`config.mk`:
```
export PLATFORM = ihp-sg13g2
export DESIGN_NAME = stack_pointer_unit
export DESIGN_NICKNAME = d
export VERILOG_FILES = /design/src/rtl/stack_pkg.sv /design/src/rtl/stack_bound_check.sv /design/src/rtl/stack_pointer_unit.sv
export SDC_FILE = /design/constraint.sdc
export NUM_CORES = 1
export LEC_CHECK = 0
export ABC_AREA = 1
export ABC_CLOCK_PERIOD_IN_PS = 2800
export BUFFER_PORTS_ARGS = -buffer_cell sg13g2_buf_1
export CORE_ASPECT_RATIO = 0.7
export CORE_UTILIZATION = 41
export DETAILED_ROUTE_END_ITERATION = 7
export GPL_TIMING_DRIVEN = 0
export PLACE_DENSITY = 0.68
export SLEW_MARGIN = 20
export SYNTH_ARGS = -nofsm -noshare
export SYNTH_HDL_FRONTEND = slang
export SYNTH_SLANG_ARGS = --single-unit
```
`constraint.sdc`:
```
create_clock -name CLK -period 2.8 [get_ports CLK]
set_clock_uncertainty 0.15 [all_clocks]
set_input_delay 0.28 -clock CLK [delete_from_list [all_inputs] [get_ports CLK]]
set_output_delay 0.28 -clock CLK [all_outputs]
set_load 0.05 [all_outputs]
```
`src/rtl/stack_pkg.sv`:
```
// Shared definitions for the stack pointer unit.
// Op encodings and the entry-count width helper.
package stack_pkg;

  localparam logic [1:0] SP_HOLD = 2'b00;
  localparam logic [1:0] SP_PUSH = 2'b01;
  localparam logic [1:0] SP_POP  = 2'b10;
  localparam logic [1:0] SP_LOAD = 2'b11;

  // Bits needed to hold 0..depth inclusive.
  function automatic int cnt_width(input int depth);
    int w;
    w = 0;
    while ((1 << w) < (depth + 1)) w++;
    return w;
  endfunction

endpackage

```
`src/rtl/stack_bound_check.sv`:
```
// Classifies the requested op against the current entry count.
// Decides whether it is legal and which error it raises if not.
module stack_bound_check
  import stack_pkg::*;
#(
  parameter int DEPTH = 256,
  parameter int CW    = cnt_width(DEPTH)
) (
  input  logic [CW-1:0] count_i,
  input  logic [1:0]    op_i,
  input  logic [CW-1:0] load_depth_i,
  output logic          do_inc_o,
  output logic          do_dec_o,
  output logic          do_load_o,
  output logic          set_ovf_o,
  output logic          set_unf_o
);

  logic is_full;
  logic is_empty;
  logic ld_ok;

  assign is_full  = (count_i == CW'(DEPTH));
  assign is_empty = (count_i == '0);
  assign ld_ok    = (load_depth_i <= CW'(DEPTH));

  // Op decode: legal ops move the pointer, illegal ones only flag.
  always_comb begin
    do_inc_o  = 1'b0;
    do_dec_o  = 1'b0;
    do_load_o = 1'b0;
    set_ovf_o = 1'b0;
    set_unf_o = 1'b0;
    unique case (op_i)
      SP_HOLD: ;
      SP_PUSH: begin
        set_ovf_o = is_full;
        do_inc_o  = !is_full;
      end
      SP_POP: begin
        set_unf_o = is_empty;
        do_dec_o  = !is_empty;
      end
      SP_LOAD: begin
        set_ovf_o = !ld_ok;
        do_load_o = ld_ok;
      end
    endcase
  end

endmodule

```
`src/rtl/stack_pointer_unit.sv`:
```
// Parametrised stack pointer with full/empty status and
// sticky overflow/underflow flags; sp/top feed the stack RAM.
module stack_pointer_unit
  import stack_pkg::*;
#(
  parameter  int WIDTH = 16,
  parameter  int BASE  = 16384,
  parameter  int DEPTH = 256,
  parameter  int STEP  = 1,
  localparam int CW    = cnt_width(DEPTH)
) (
  input  logic             CLK,
  input  logic             reset,
  input  logic [1:0]       op,
  input  logic [CW-1:0]    load_depth,
  input  logic             err_clr,
  output logic [WIDTH-1:0] sp,
  output logic [WIDTH-1:0] top,
  output logic [CW-1:0]    count,
  output logic             full,
  output logic             empty,
  output logic             overflow,
  output logic             underflow
);

  localparam logic [WIDTH-1:0] BASE_W = WIDTH'(BASE);
  localparam logic [WIDTH-1:0] STEP_W = WIDTH'(STEP);
  localparam logic [WIDTH-1:0] TOP0_W = BASE_W - STEP_W;

  logic [CW-1:0]    count_q, count_d;
  logic [WIDTH-1:0] sp_q, sp_d;
  logic [WIDTH-1:0] top_q, top_d;
  logic             ovf_q, ovf_d;
  logic             unf_q, unf_d;

  logic do_inc, do_dec, do_load;
  logic set_ovf, set_unf;

  logic [WIDTH-1:0] sp_ld;
  logic [WIDTH-1:0] top_ld;

  stack_bound_check #(
    .DEPTH (DEPTH),
    .CW    (CW)
  ) u_bound (
    .count_i      (count_q),
    .op_i         (op),
    .load_depth_i (load_depth),
    .do_inc_o     (do_inc),
    .do_dec_o     (do_dec),
    .do_load_o    (do_load),
    .set_ovf_o    (set_ovf),
    .set_unf_o    (set_unf)
  );

  // The only multiplier: absolute load target.
  assign sp_ld  = BASE_W + WIDTH'(load_depth) * STEP_W;
  assign top_ld = sp_ld - STEP_W;

  // Next pointer state; incremental ops use adders only.
  always_comb begin
    count_d = count_q;
    sp_d    = sp_q;
    top_d   = top_q;
    unique case (1'b1)
      do_inc: begin
        count_d = count_q + CW'(1);
        sp_d    = sp_q + STEP_W;
        top_d   = top_q + STEP_W;
      end
      do_dec: begin
        count_d = count_q - CW'(1);
        sp_d    = sp_q - STEP_W;
        top_d   = top_q - STEP_W;
      end
      do_load: begin
        count_d = load_depth;
        sp_d    = sp_ld;
        top_d   = top_ld;
      end
      default: ;
    endcase
  end

  // A new error beats err_clr for its own flag.
  always_comb begin
    ovf_d = set_ovf | (ovf_q & !err_clr);
    unf_d = set_unf | (unf_q & !err_clr);
  end

  // State registers with synchronous reset.
  always_ff @(posedge CLK) begin
    if (reset) begin
      count_q <= '0;
      sp_q    <= BASE_W;
      top_q   <= TOP0_W;
      ovf_q   <= 1'b0;
      unf_q   <= 1'b0;
    end else begin
      count_q <= count_d;
      sp_q    <= sp_d;
      top_q   <= top_d;
      ovf_q   <= ovf_d;
      unf_q   <= unf_d;
    end
  end

  assign sp        = sp_q;
  assign top       = top_q;
  assign count     = count_q;
  assign full      = (count_q == CW'(DEPTH));
  assign empty     = (count_q == '0);
  assign overflow  = ovf_q;
  assign underflow = unf_q;

endmodule

```
Yosys cells after proc, flatten, opt, wreduce, memory -nomap -nowiden
Cells that the tools add are included.
Word-level totals
  memory bits (read-only): 0
  bits in latches: 0
  flip-flop bits (word level): 43
  memories: 0
  bits in writable memories: 0
Operators by class
  bitwise operators: 4
  add/subtract/negate cells: 8
  divide/modulo/power cells: 0
  reduce and logical (&&, ||, !) cells: 6
  muxes and demuxes: 8
  eq/ne operators: 4
  multipliers: 0
  magnitude comparators: 1
  shift-type cells: 0
Operator list (number)
  $pmux W16 S3: 2
  $sub A16 B1 Y16 const B: 3
  $add A16 B1 Y16 const B: 2
  $pmux W9 S3: 1
  $add A15 B9 Y16 const A: 1
  $add A9 B1 Y9 const B: 1
  $eq A9 B9 Y1 const B: 1
  $le A9 B9 Y1 const B: 1
  $logic_not A9 Y1: 1
  $sub A9 B1 Y9 const B: 1
  $eq A2 B2 Y1 const B: 2
  $logic_not A1 Y1: 4
  $mux W1: 4
  $reduce_bool A3 Y1: 1
  $and A1 B1 Y1: 2
  $eq A2 B1 Y1 const B: 1
  $or A1 B1 Y1: 2
  $pmux W1 S2: 1

Depth between registers and ports, before layout
Gate-level depths: netlist of run 1.
  depth in word-level cells: 4
  mapped depth: 31

Modules after synthesis
A second synthesis of run 1 with hierarchy kept.
Second synthesis, totals
  cell total of the unflattened synthesis: 488
  area total of the unflattened synthesis: 6324.6 um2
By module, submodules not included
  stack_pointer_unit: area an instance 6076.0 um2, cells each 459, sequential area each 2106.5 um2, times used 1
  stack_bound_check: area an instance 248.6 um2, cells each 29, sequential area each 0.0 um2, times used 1

Least setup slack after synthesis of run 1
No wires, ideal clock.
  path type: reg-to-reg
  start: reg count_q[7], in the netlist count[7]
  end: reg top_q[15], in the netlist top[15]
  path buffers: 1
  path slack: 565 ps
  arrival: 1960 ps
  period minus slack after synthesis: 2235 ps
  stages on the path, launching flop included: 30
  cells stage by stage: dfrbpq_1 nor2_2 nand2_2 nor2_2 nand2_2 nand2_2 buf_8 nor2_2 a21oi_2 nand2_1 nand3_1 nand2_2 nand2_1 nand2_2 nand2_1 nand2_2 nand2_1 nand2_2 nand2_1 nand2_2 nand2_2 nand2_2 nand3_1 nand2_1 nand2_2 nor2b_2 nand2_2 nand3_1 nand3_1 a21oi_1
RTL lines
  start: declaration: RTL line stack_pointer_unit.sv:30  | logic [CW-1:0] count_q, count_d;
  start signal: assignment: RTL line stack_pointer_unit.sv:100  | count_q <= count_d;
  end signal: assignment: RTL line stack_pointer_unit.sv:102  | top_q <= top_d;
  end: declaration: RTL line stack_pointer_unit.sv:32  | logic [WIDTH-1:0] top_q, top_d;

Worst setup path in the final report of run 1
  start: reg count_q[6], in the netlist count[6]
  end: reg sp_q[14], in the netlist sp[14]
Between the ends
  cells in the longest elaborated chain, start to end: 4
  elaborated cells between the ends (all ways): 8
  those cells by class: eq/ne (1); mux (3); reduce/logical (4)
Ends and longest elaborated chain
  $eq A9 B9 Y1 or $logic_not A9 Y1 (tied branches): RTL line stack_bound_check.sv:23, stack_bound_check.sv:24
  $logic_not A1 Y1, on equally long branches: RTL line stack_bound_check.sv:38, stack_bound_check.sv:42
  $mux W1: RTL line stack_bound_check.sv:34  | unique case (op_i)
  $pmux W16 S3 or $reduce_bool A3 Y1 (tied branches)
  end signal: assignment: RTL line stack_pointer_unit.sv:101  | sp_q <= sp_d;
  end: declaration: RTL line stack_pointer_unit.sv:31  | logic [WIDTH-1:0] sp_q, sp_d;
Parallel ways exist; a longest one is shown, timed or not.
A chain may end at the register's enable or synchronous reset.

==> impl_metrics.env, run 1 <==
export IMPL_arrival_ns=2.47
export IMPL_synth_top_area_share=0.332
export IMPL_timing_rr_start="count[6]$_SDFFE_PP0P_"
export IMPL_cts_reportedPaths_clkPinSlew_ns=0.03
export IMPL_cts_inserted_buffers=9
export IMPL_portBuffers=57
export IMPL_area_delta_synth_final_pct=20.1
export IMPL_die_w_um=184
export IMPL_final_area_um2=7620
export IMPL_slew_violations=0
export IMPL_netlist_area_um2=6350
export IMPL_n_tap_cell=0
export IMPL_h_tree_depth=3
export IMPL_ant_nets=0
export IMPL_grt_max_degree=9
export IMPL_grtUsagemetal2=0.185
export IMPL_ys_warn_count=1
export IMPL_grt_util_metal3=0.152
export IMPL_cts_root_buf="buf_8"
export IMPL_design_core_area_um2=15100
export IMPL_ctsLongestPathBuffers=2
export IMPL_synth_distinct_cells=30
export IMPL_synth_compound_area_frac=0.199
export IMPL_grt_pass1_wl_um=24200
export IMPL_top_usage_layer="Metal2"
export IMPL_pwr_share_clk=0.188
export IMPL_critPathMaxStageDelay_ns=0.23
export IMPL_min_period_ns=2.58
export IMPL_yosys_area_share_simple=0.281
export IMPL_start_util=0.419
export IMPL_wl_um=15600
export IMPL_seq_power_share=0.446
export IMPL_drv_cap=0
export IMPL_critical_path_class="flop to flop"
export IMPL_final_nets=648
export IMPL_min_from="reset"
export IMPL_drv_fanout=0
export IMPL_viasPerCell=5.74
export IMPL_critPathLaunch="count[6]$_SDFFE_PP0P_"
export IMPL_worstPathRequired_ns=2.70
export IMPL_dr_pass1_iters=4
export IMPL_synth_area_leaders="dfrbpq_1 (33%), nand2_1 (8.7%), a21oi_1 (7.9%)"
export IMPL_cp_start_kind="flop"
export IMPL_internal_power_mw=1.46
export IMPL_vdd_ir_drop_max_mv=2.67
export IMPL_synth_comb_area_leader="simple AND/OR/NAND/NOR gates"
export IMPL_metal4_usage=0.000352
export IMPL_power_switching_mw=0.766
export IMPL_p_leak_nw=504
export IMPL_rsz0062_at_grt="no"
export IMPL_cts_tree="done"
export IMPL_dp_hpwl_um=12800
export IMPL_routedWlPerCell_um=24.5
export IMPL_num_antenna_cells=0
export IMPL_slew_headroom=0.876
export IMPL_antenna_found_initial=0
export IMPL_cts_sink_count=43
export IMPL_path_cells="nor2_2 > nand2_2 > nor2_2 > nand2_2 > nand2_2 > buf_8 > buf_8 > inv_8 > buf_8 > buf_2 > buf_8 > buf_2 > nor2_2 > buf_8 > inv_4 > buf_4 > nor2_1 > buf_2 > buf_4 > buf_2 > buf_4 > a21oi_1 > o21ai_1"
export IMPL_remaining_drc_errors=0
export IMPL_drt_iter0_drc=270
export IMPL_syn_inst=497
export IMPL_cp_slowest_cell="dfrbpq_2"
export IMPL_hold_class="input port to flop"
export IMPL_power_density_nw_per_um2=292
export IMPL_finalSetupViolCount=0
export IMPL_insertion_delay_ns=0.18
export IMPL_final_layout_size_suffix_gt1_frac=0.138
export IMPL_p_comb_frac=0.366
export IMPL_final_util=0.504
export IMPL_dieHeight_um=139
export IMPL_critPathMaxFanout=8
export IMPL_crit_top_cell="buf_8"
export IMPL_ios=59
export IMPL_ys_seq_area_frac=0.332
export IMPL_postPlaceCellArea_um2=7230
export IMPL_dp_cells=618
export IMPL_worstMarginPinSlew_ns=0.311
export IMPL_final_cell_mix="nand2_1 (76), buf_1 (76), inv_1 (58), a21oi_1 (55), nor2_1 (46)"
export IMPL_end_kind="flop"
export IMPL_track_usage=0.0837
export IMPL_synth_mux_area_frac=0
export IMPL_status="complete, no violations"
export IMPL_switching_share=0.345
export IMPL_finalCritPeriodShare=0.921
export IMPL_gp_congestion=0.497
export IMPL_die_area_um2=25600
export IMPL_hold_viol_final=0
export IMPL_fmax_ghz=0.388
export IMPL_fin_cells=637
export IMPL_grt_pass1_vias=3649
export IMPL_synth_xor_area_frac=0.0869
export IMPL_ys_ff_latch=43
export IMPL_vias=3655
export IMPL_rows=27
export IMPL_grt_ovfl_total=0
export IMPL_synth_area_leader_cell="dfrbpq_1"
export IMPL_synth_area_per_cell_um2=12.8
export IMPL_postCtsHoldBufs=0
metal layers:
metal / vias to the layer above / routed length [um]
Metal3: 117 / 7910
Metal1: 1896 / -
Metal4: 5 / 604
Metal2: 1637 / 7060
Metal5: - / 56
cell usage after synthesis:
cell      number
nand2_1       76
a21oi_1       55
inv_1         54
nor2_1        47
dfrbpq_1      43
o21ai_1       43
xnor2_1       30
nand3_1       26
nand2_2       22
a221oi_1      13
buf_1         11
nor2_2         9
xor2_1         8
buf_8          7
nand2b_1       7
nand3b_1       7
nor2b_1        7
a21oi_2        6
a21o_1         5
a22oi_1        3
buf_4          3
nor2b_2        3
nor3_1         3
buf_2          2
inv_4          2
and2_1         1
inv_8          1
nand2b_2       1
nand4_1        1
tiehi          1
power groups by stage:
stage / clock [mW] / sequential (mW) / combinational [mW]
final: 0.417 / 0.992 / 0.814
after global routing: 0.447 / 1.00 / 0.888
after CTS: 0.423 / 0.992 / 0.799
after detailed placement: 0 / 0.998 / 0.787
after global placement: 0 / 0.994 / 0.746
after floorplan: 0 / 1.13 / 0.463
worst paths after layout:
path	endpoint	slack (ns)	cells past startpoint
min reg2reg	top[15]$_SDFFE_PP0P_	0.18	2
min	top[2]$_SDFFE_PP1P_	0.14	3
max	sp[14]$_SDFFE_PP1P_	0.22	23
max reg2reg	sp[14]$_SDFFE_PP1P_	0.22	23
registers in the layout, summed over array words and instances (netlist names):
| signal | count |
|---|---|
| sp | 16 |
| underflow | 1 |
| top | 16 |
| count | 9 |
| overflow | 1 |
area by class of cell:
| type | instances | area, um^2 |
|---|---|---|
| sequential | 43 | 2110 |
| buffer | 23 | 323 |
| clock buffer | 9 | 212 |
| fill | 941 | 7520 |
| multi-input combinational | 373 | 3600 |
| timing repair buffer | 84 | 704 |
| tie | 43 | 312 |
| inverter | 57 | 336 |
| clock inverter | 5 | 27.2 |
critical path: cells and delay by family (launching register included):
kind	cells	cell delay, ns
buffers and inverters	14	1.40
AND/OR/NAND/NOR	7	0.54
AO/OA/AOI/OAI	2	0.12
flip-flops	1	0.23
cell families after synthesis:
| family | Yosys count |
|---|---|
| flops | 43 |
| compound gates | 125 |
| other cells | 1 |
| xor+xnor | 38 |
| buf+inv | 80 |
| simple gates | 210 |
per-stage QoR:
step,setup TNS (ns),setup WS (ns),hold WS (ns),power (mW)
after floorplan,0,0.565,0.246,1.59
after global placement,0,0.263,0.167,1.74
after detailed placement,-19.05,-0.580,0.180,1.78
after CTS,0,0.00973,0.130,2.21
after global routing,0,0.0301,0.137,2.34
final,0,0.222,0.143,2.22
what timing repair did:
item | CTS | global route
endpoints found under the setup margin | 41 | 40
gates cloned | 0 | 0
pin swaps | 0 | 3
resized for setup | 19 | 16
setup buffers | 0 | 5
Note: power is estimated with default switching activity, not from simulation.
==> run 2, diff against run 1 <==
--- a/config.mk
+++ b/config.mk
@@ -6,13 +6,14 @@
 export NUM_CORES = 1
 export LEC_CHECK = 0
 export ABC_AREA = 1
-export ABC_CLOCK_PERIOD_IN_PS = 2800
+export ABC_CLOCK_PERIOD_IN_PS = 2460
 export BUFFER_PORTS_ARGS = -buffer_cell sg13g2_buf_1
 export CORE_ASPECT_RATIO = 0.7
 export CORE_UTILIZATION = 41
 export DETAILED_ROUTE_END_ITERATION = 7
 export GPL_TIMING_DRIVEN = 0
 export PLACE_DENSITY = 0.68
+export RECOVER_POWER = 25
 export SLEW_MARGIN = 20
 export SYNTH_ARGS = -nofsm -noshare
 export SYNTH_HDL_FRONTEND = slang
==> constraint.sdc (replaced) <==
create_clock -name CLK -period 2.46 [get_ports CLK]
set_clock_uncertainty 0.15 [all_clocks]
set_input_delay 0.246 -clock CLK [delete_from_list [all_inputs] [get_ports CLK]]
set_output_delay 0.246 -clock CLK [all_outputs]
set_load 0.05 [all_outputs]
==> impl_metrics.env, run 2 (synthesized netlist as in run 1, its figures left out) <==
export IMPL_critPathMaxStageDelay_ns=0.19
export IMPL_dieHeight_um=139
export IMPL_crit_top_cell="nand2_2"
export IMPL_finalSetupViolCount=0
export IMPL_arrival_ns=2.31
export IMPL_hold_ws_ns=0.108
export IMPL_rows=27
export IMPL_ios=59
export IMPL_rrSetupSlack_ns=0.05
export IMPL_remaining_drc_errors=0
export IMPL_timing_rr_start="count[7]$_SDFFE_PP0P_"
export IMPL_ant_nets=0
export IMPL_cts_tree="done"
export IMPL_hold_depth=3
export IMPL_wl_metal4_um=628
export IMPL_hold_class="input port to flop"
export IMPL_routedWlPerCell_um=24.8
export IMPL_tns_ns=0
export IMPL_power_density_nw_per_um2=326
export IMPL_insertion_delay_ns=0.18
export IMPL_track_usage=0.0845
export IMPL_cp_start_kind="flop"
export IMPL_drt_iter0_drc=281
export IMPL_final_cell_mix="buf_1 (101), nand2_1 (61), inv_1 (57), a21oi_1 (53)"
export IMPL_antenna_found_initial=0
export IMPL_worstMarginPinSlew_ns=0.289
export IMPL_final_common_cell="buf_1"
export IMPL_grt_ovfl_total=0
export IMPL_hold_viol_final=0
export IMPL_n_tap_cell=0
export IMPL_worst_path_buf_inv=2
export IMPL_slew_violations=0
export IMPL_h_tree_depth=3
export IMPL_dr_pass1_iters=4
export IMPL_start_util=0.419
export IMPL_drv_fanout=0
export IMPL_worstPathRequired_ns=2.36
export IMPL_grt_pass1_wl_um=24400
export IMPL_cp_slowest_cell="dfrbpq_2"
export IMPL_critPathLaunch="count[7]$_SDFFE_PP0P_"
export IMPL_vias=3808
export IMPL_cts_reportedPaths_clkPinSlew_ns=0.03
export IMPL_die_w_um=184
export IMPL_vdd_ir_drop_max_mv=2.77
export IMPL_critical_path_class="flop to flop"
export IMPL_drv_cap=0
export IMPL_postCtsHoldBufs=0
export IMPL_crit_path_end="sp[15]$_SDFFE_PP0P_"
export IMPL_viasPerCell=5.71
export IMPL_p_leak_nw=481
export IMPL_num_antenna_cells=0
export IMPL_ctsLongestPathBuffers=2
export IMPL_finalCritPeriodShare=0.979
export IMPL_end_kind="flop"
export IMPL_gp_congestion=0.497
export IMPL_reg2reg_depth=25
export IMPL_fin_cells=667
export IMPL_cts_inserted_buffers=9
export IMPL_wl_metal3_um=8000
export IMPL_final_layout_size_suffix_gt1_frac=0.186
export IMPL_design_core_area_um2=15100
export IMPL_die_area_um2=25600
export IMPL_area_delta_synth_final_pct=28.0
export IMPL_dp_hpwl_um=12800
export IMPL_dp_cells=618
export IMPL_portBuffers=57
export IMPL_cts_sink_count=43
export IMPL_critical_path_cell_count=25
export IMPL_grt_pass1_vias=3699
export IMPL_cts_root_buf="buf_8"
export IMPL_rsz0062_at_grt="yes"
export IMPL_final_nets=678
export IMPL_slew_headroom=0.885
export IMPL_rr_endpoint="sp[15]$_SDFFE_PP0P_"
export IMPL_grt_max_degree=9
export IMPL_status="complete, no violations"
export IMPL_wl_metal2_um=7870
export IMPL_wl_um=16500
export IMPL_min_period_ns=2.41
export IMPL_fmax_ghz=0.415
export IMPL_critPathMaxFanout=8
export IMPL_cp_top_family="simple AND/OR/NAND/NOR gates"
-- run 2: cell types whose count changed in the layout (fill, tap and decap cells not counted), sizes merged --
| cell | previous run | this run |
|---|---|---|
| buf | 116 | 146 |
-- run 2: worst reg2reg max path: cells and delay by family (launching register included) --
| kind | cells | stage delay [ns] |
|---|---|---|
| AOI/OAI and AO/OA | 3 | 0.30 |
| buffers and inverters | 2 | 0.17 |
| DFF | 1 | 0.19 |
| and+or+nand+nor | 20 | 1.47 |
-- run 2: worst min path at each step --
| stage | startpoint | to | slack, ns |
|---|---|---|---|
| floorplan | op[1] | overflow$_SDFF_PP0_ | 0.21 |
| global placement | top[15]$_SDFFE_PP0P_ | top[15]$_SDFFE_PP0P_ | 0.17 |
| detailed placement | top[15]$_SDFFE_PP0P_ | top[15]$_SDFFE_PP0P_ | 0.18 |
| CTS | reset | top[2]$_SDFFE_PP1P_ | 0.1 |
| global route | reset | top[2]$_SDFFE_PP1P_ | 0.10 |
| finish | reset | top[2]$_SDFFE_PP1P_ | 0.11 |
-- run 2: timing repair --
action | in CTS | in global routing
endpoints found under the hold margin | 0 | 0
cloned | 0 | 0
pin swaps | 4 | 16
setup buffers | 10 | 26
setup endpoints to repair | 41 | 38
gates resized for setup | 39 | 48
-- run 2: stage by stage --
step	setup WS (ns)	util	total power [mW]	cell area [um^2]
final	0.0522	0.537	2.64	8120
after detailed placement	-0.917	0.477	2.03	7230
after global placement	-0.0431	0.467	1.98	7070
after floorplan	0.225	-	1.81	6650
after global routing	-0.144	0.537	2.77	8120
after CTS	0.0137	0.507	2.54	7680
-- run 2: per-layer routing --
metal | global-route usage | share of wire
Metal5 | 0 | 0.0016
Metal4 | 0.000528 | 0.038
Metal3 | 0.153 | 0.48
Metal2 | 0.188 | 0.48
-- run 2: power breakdown --
| part | switching [mW] | internal (mW) |
|---|---|---|
| registers | 0.0667 | 1.06 |
| clock network | 0.199 | 0.275 |
| logic | 0.654 | 0.386 |
| total | 0.920 | 1.72 |
-- run 2: final cells by class --
cell class              instances  area [um^2]
plain buffers                  23          354
clock buffers                   9          212
multi-input cells             373         3700
fillers                       916         7010
inverters                      57          337
clock inverters                 5         27.2
repair buffers                114         1060
flip-flops and latches         43         2120
tie cells                      43          312
==> run 3, diff against run 2 <==
==> constraint.sdc (replaced) <==
create_clock -name CLK -period 2.46 [get_ports CLK]
set_clock_uncertainty 0.15 [all_clocks]
set_input_delay 0.492 -clock CLK [delete_from_list [all_inputs] [get_ports CLK]]
set_output_delay 0.492 -clock CLK [all_outputs]
set_load 0.05 [all_outputs]
==> impl_metrics.env, run 3 (synthesized netlist as in run 1, its figures left out) <==
export IMPL_critPathMaxFanout=7
export IMPL_violations="negative setup slack"
export IMPL_path_cells="buf_16 > nor2b_2 > nand2_2 > buf_8 > buf_16 > buf_16 > buf_16 > nand2_2 > nand3_1 > nand2_2 > nand3b_1 > nand3_1 > nand3_1 > nand3b_1 > nand3_1 > nand2_2 > o21ai_1 > nor2_2 > nand3_1 > nand3_1 > nand3_1 > a21oi_2"
export IMPL_arrival_ns=2.39
export IMPL_drv_cap=0
export IMPL_seq_power_share=0.425
export IMPL_routedWlPerCell_um=24.6
export IMPL_cp_slowest_cell="nand3_1"
export IMPL_insertion_delay_ns=0.17
export IMPL_internal_power_mw=1.73
export IMPL_final_cell_mix="buf_1 (118), nand2_1 (61), inv_1 (57), a21oi_1 (53)"
export IMPL_dieHeight_um=139
export IMPL_cts_inserted_buffers=9
export IMPL_grt_pass1_wl_um=24900
export IMPL_grt_ovfl_total=0
export IMPL_hold_class="flop to flop"
export IMPL_cts_sink_count=43
export IMPL_p_comb_frac=0.396
export IMPL_grt_pass1_vias=3751
export IMPL_viasPerCell=5.73
export IMPL_power_switching_mw=0.925
export IMPL_start_util=0.419
export IMPL_remaining_drc_errors=0
export IMPL_finalCritPeriodShare=1.01
export IMPL_worstPathRequired_ns=2.36
export IMPL_wl_um=17000
export IMPL_cp_start_kind="input port"
export IMPL_pwr_share_clk=0.179
export IMPL_gp_congestion=0.497
export IMPL_critPathMaxStageDelay_ns=0.13
export IMPL_ios=59
export IMPL_ant_nets=0
export IMPL_ctsLongestPathBuffers=2
export IMPL_area_delta_synth_final_pct=30.8
export IMPL_p_leak_nw=473
export IMPL_slew_violations=0
export IMPL_power_density_nw_per_um2=319
export IMPL_status="complete, but fails checks"
export IMPL_dr_pass1_iters=5
export IMPL_cts_reportedPaths_clkPinSlew_ns=0.03
export IMPL_fmax_ghz=0.402
export IMPL_switching_share=0.349
export IMPL_drt_iter0_drc=273
export IMPL_postLayoutSetupSlackWorst_ns=-0.0297
export IMPL_die_area_um2=25600
export IMPL_vias=3946
export IMPL_crit_top_cell="nand3_1"
export IMPL_postPlaceCellArea_um2=7230
export IMPL_finalSetupViolCount=1
export IMPL_rsz0062_at_grt="yes"
export IMPL_num_antenna_cells=0
export IMPL_end_kind="flop"
export IMPL_final_common_cell="buf_1"
export IMPL_portBuffers=57
export IMPL_cts_tree="done"
export IMPL_track_usage=0.0860
export IMPL_hold_viol_final=0
export IMPL_die_w_um=184
export IMPL_drv_fanout=0
export IMPL_n_tap_cell=0
export IMPL_rows=27
export IMPL_design_core_area_um2=15100
export IMPL_cts_root_buf="buf_8"
export IMPL_final_layout_size_suffix_gt1_frac=0.181
export IMPL_worstMarginPinSlew_ns=0.292
export IMPL_slew_headroom=0.884
export IMPL_final_area_um2=8310
export IMPL_final_nets=700
export IMPL_antenna_found_initial=0
export IMPL_fin_cells=689
export IMPL_h_tree_depth=3
export IMPL_min_period_ns=2.49
export IMPL_hold_ws_ns=0.177
export IMPL_dp_hpwl_um=12800
export IMPL_critical_path_class="input port to flop"
export IMPL_dp_cells=618
export IMPL_grt_max_degree=9
export IMPL_vdd_ir_drop_max_mv=3.31
run 3: cell types whose count changed in the layout (fill, tap and decap cells not counted):
cell / before / now
buf_16: 3 / 4
buf_8: 23 / 21
dfrbpq_2: 7 / 1
nor2_1: 41 / 39
buf_1: 101 / 118
buf_2: 11 / 15
dfrbpq_1: 36 / 42
nor2_2: 15 / 17
buf_4: 8 / 10
run 3: layer usage:
metal,global-route usage,vias up,wire length [um]
Metal1,-,2000,-
Metal2,0.194,1811,8130
Metal3,0.153,130,8070
Metal4,0.000880,5,723
Metal5,0,-,24
run 3: final cells by class:
type,count,area [um^2]
Timing Repair Buffer,136,1250
Tie cell,43,312
Sequential cell,43,2110
Clock buffer,9,212
Fill cell,889,6830
Multi-Input combinational cell,373,3710
Inverter,57,337
Clock inverter,5,27.2
Buffer,23,356
run 3: repair_timing:
action / 4_1_cts / 5_1_grt
hold buffers: 0 / 0
pin swaps: 9 / 27
resized for setup: 58 / 31
setup buffers: 26 / 36
setup endpoints to repair: 41 / 39
run 3: power groups by stage:
| stage | combinational (mW) | clock (mW) | sequential, mW |
|---|---|---|---|
| 2_1_floorplan | 0.527 | 0 | 1.28 |
| 3_3_place_gp | 0.849 | 0 | 1.13 |
| 3_5_place_dp | 0.895 | 0 | 1.14 |
| 4_1_cts | 0.954 | 0.481 | 1.13 |
| 5_1_grt | 1.14 | 0.509 | 1.14 |
| 6_report | 1.05 | 0.474 | 1.13 |
run 3: worst max-delay path, delay by kind of cell:
| family | cells | cell delay, ns |
|---|---|---|
| simple gates | 15 | 1.38 |
| compound gates | 2 | 0.16 |
| buf+inv | 5 | 0.37 |
run 3: final timing paths:
| check | startpoint | slack (ns) | to | depth (start not counted) |
|---|---|---|---|---|
| hold / removal | top[15]$_SDFFE_PP0P_ | 0.18 | top[15]$_SDFFE_PP0P_ | 2 |
| setup / recovery | op[1] | -0.03 | sp[15]$_SDFFE_PP0P_ | 22 |
| setup reg to reg | count[7]$_SDFFE_PP0P_ | 0.02 | count[8]$_SDFFE_PP0P_ | 24 |
| hold reg to reg | top[15]$_SDFFE_PP0P_ | 0.18 | top[15]$_SDFFE_PP0P_ | 2 |
run 3: metrics by stage:
stage | util | power [mW] | worst slack [ns] | setup TNS, ns
floorplan | - | 1.81 | 0.161 | 0
finish | 0.549 | 2.65 | -0.0297 | -0.0297
CTS | 0.524 | 2.56 | 0.000386 | 0
detailed placement | 0.477 | 2.03 | -1.13 | -40.27
global route | 0.549 | 2.78 | -0.205 | -1.45
global placement | 0.467 | 1.98 | -0.289 | -7.13
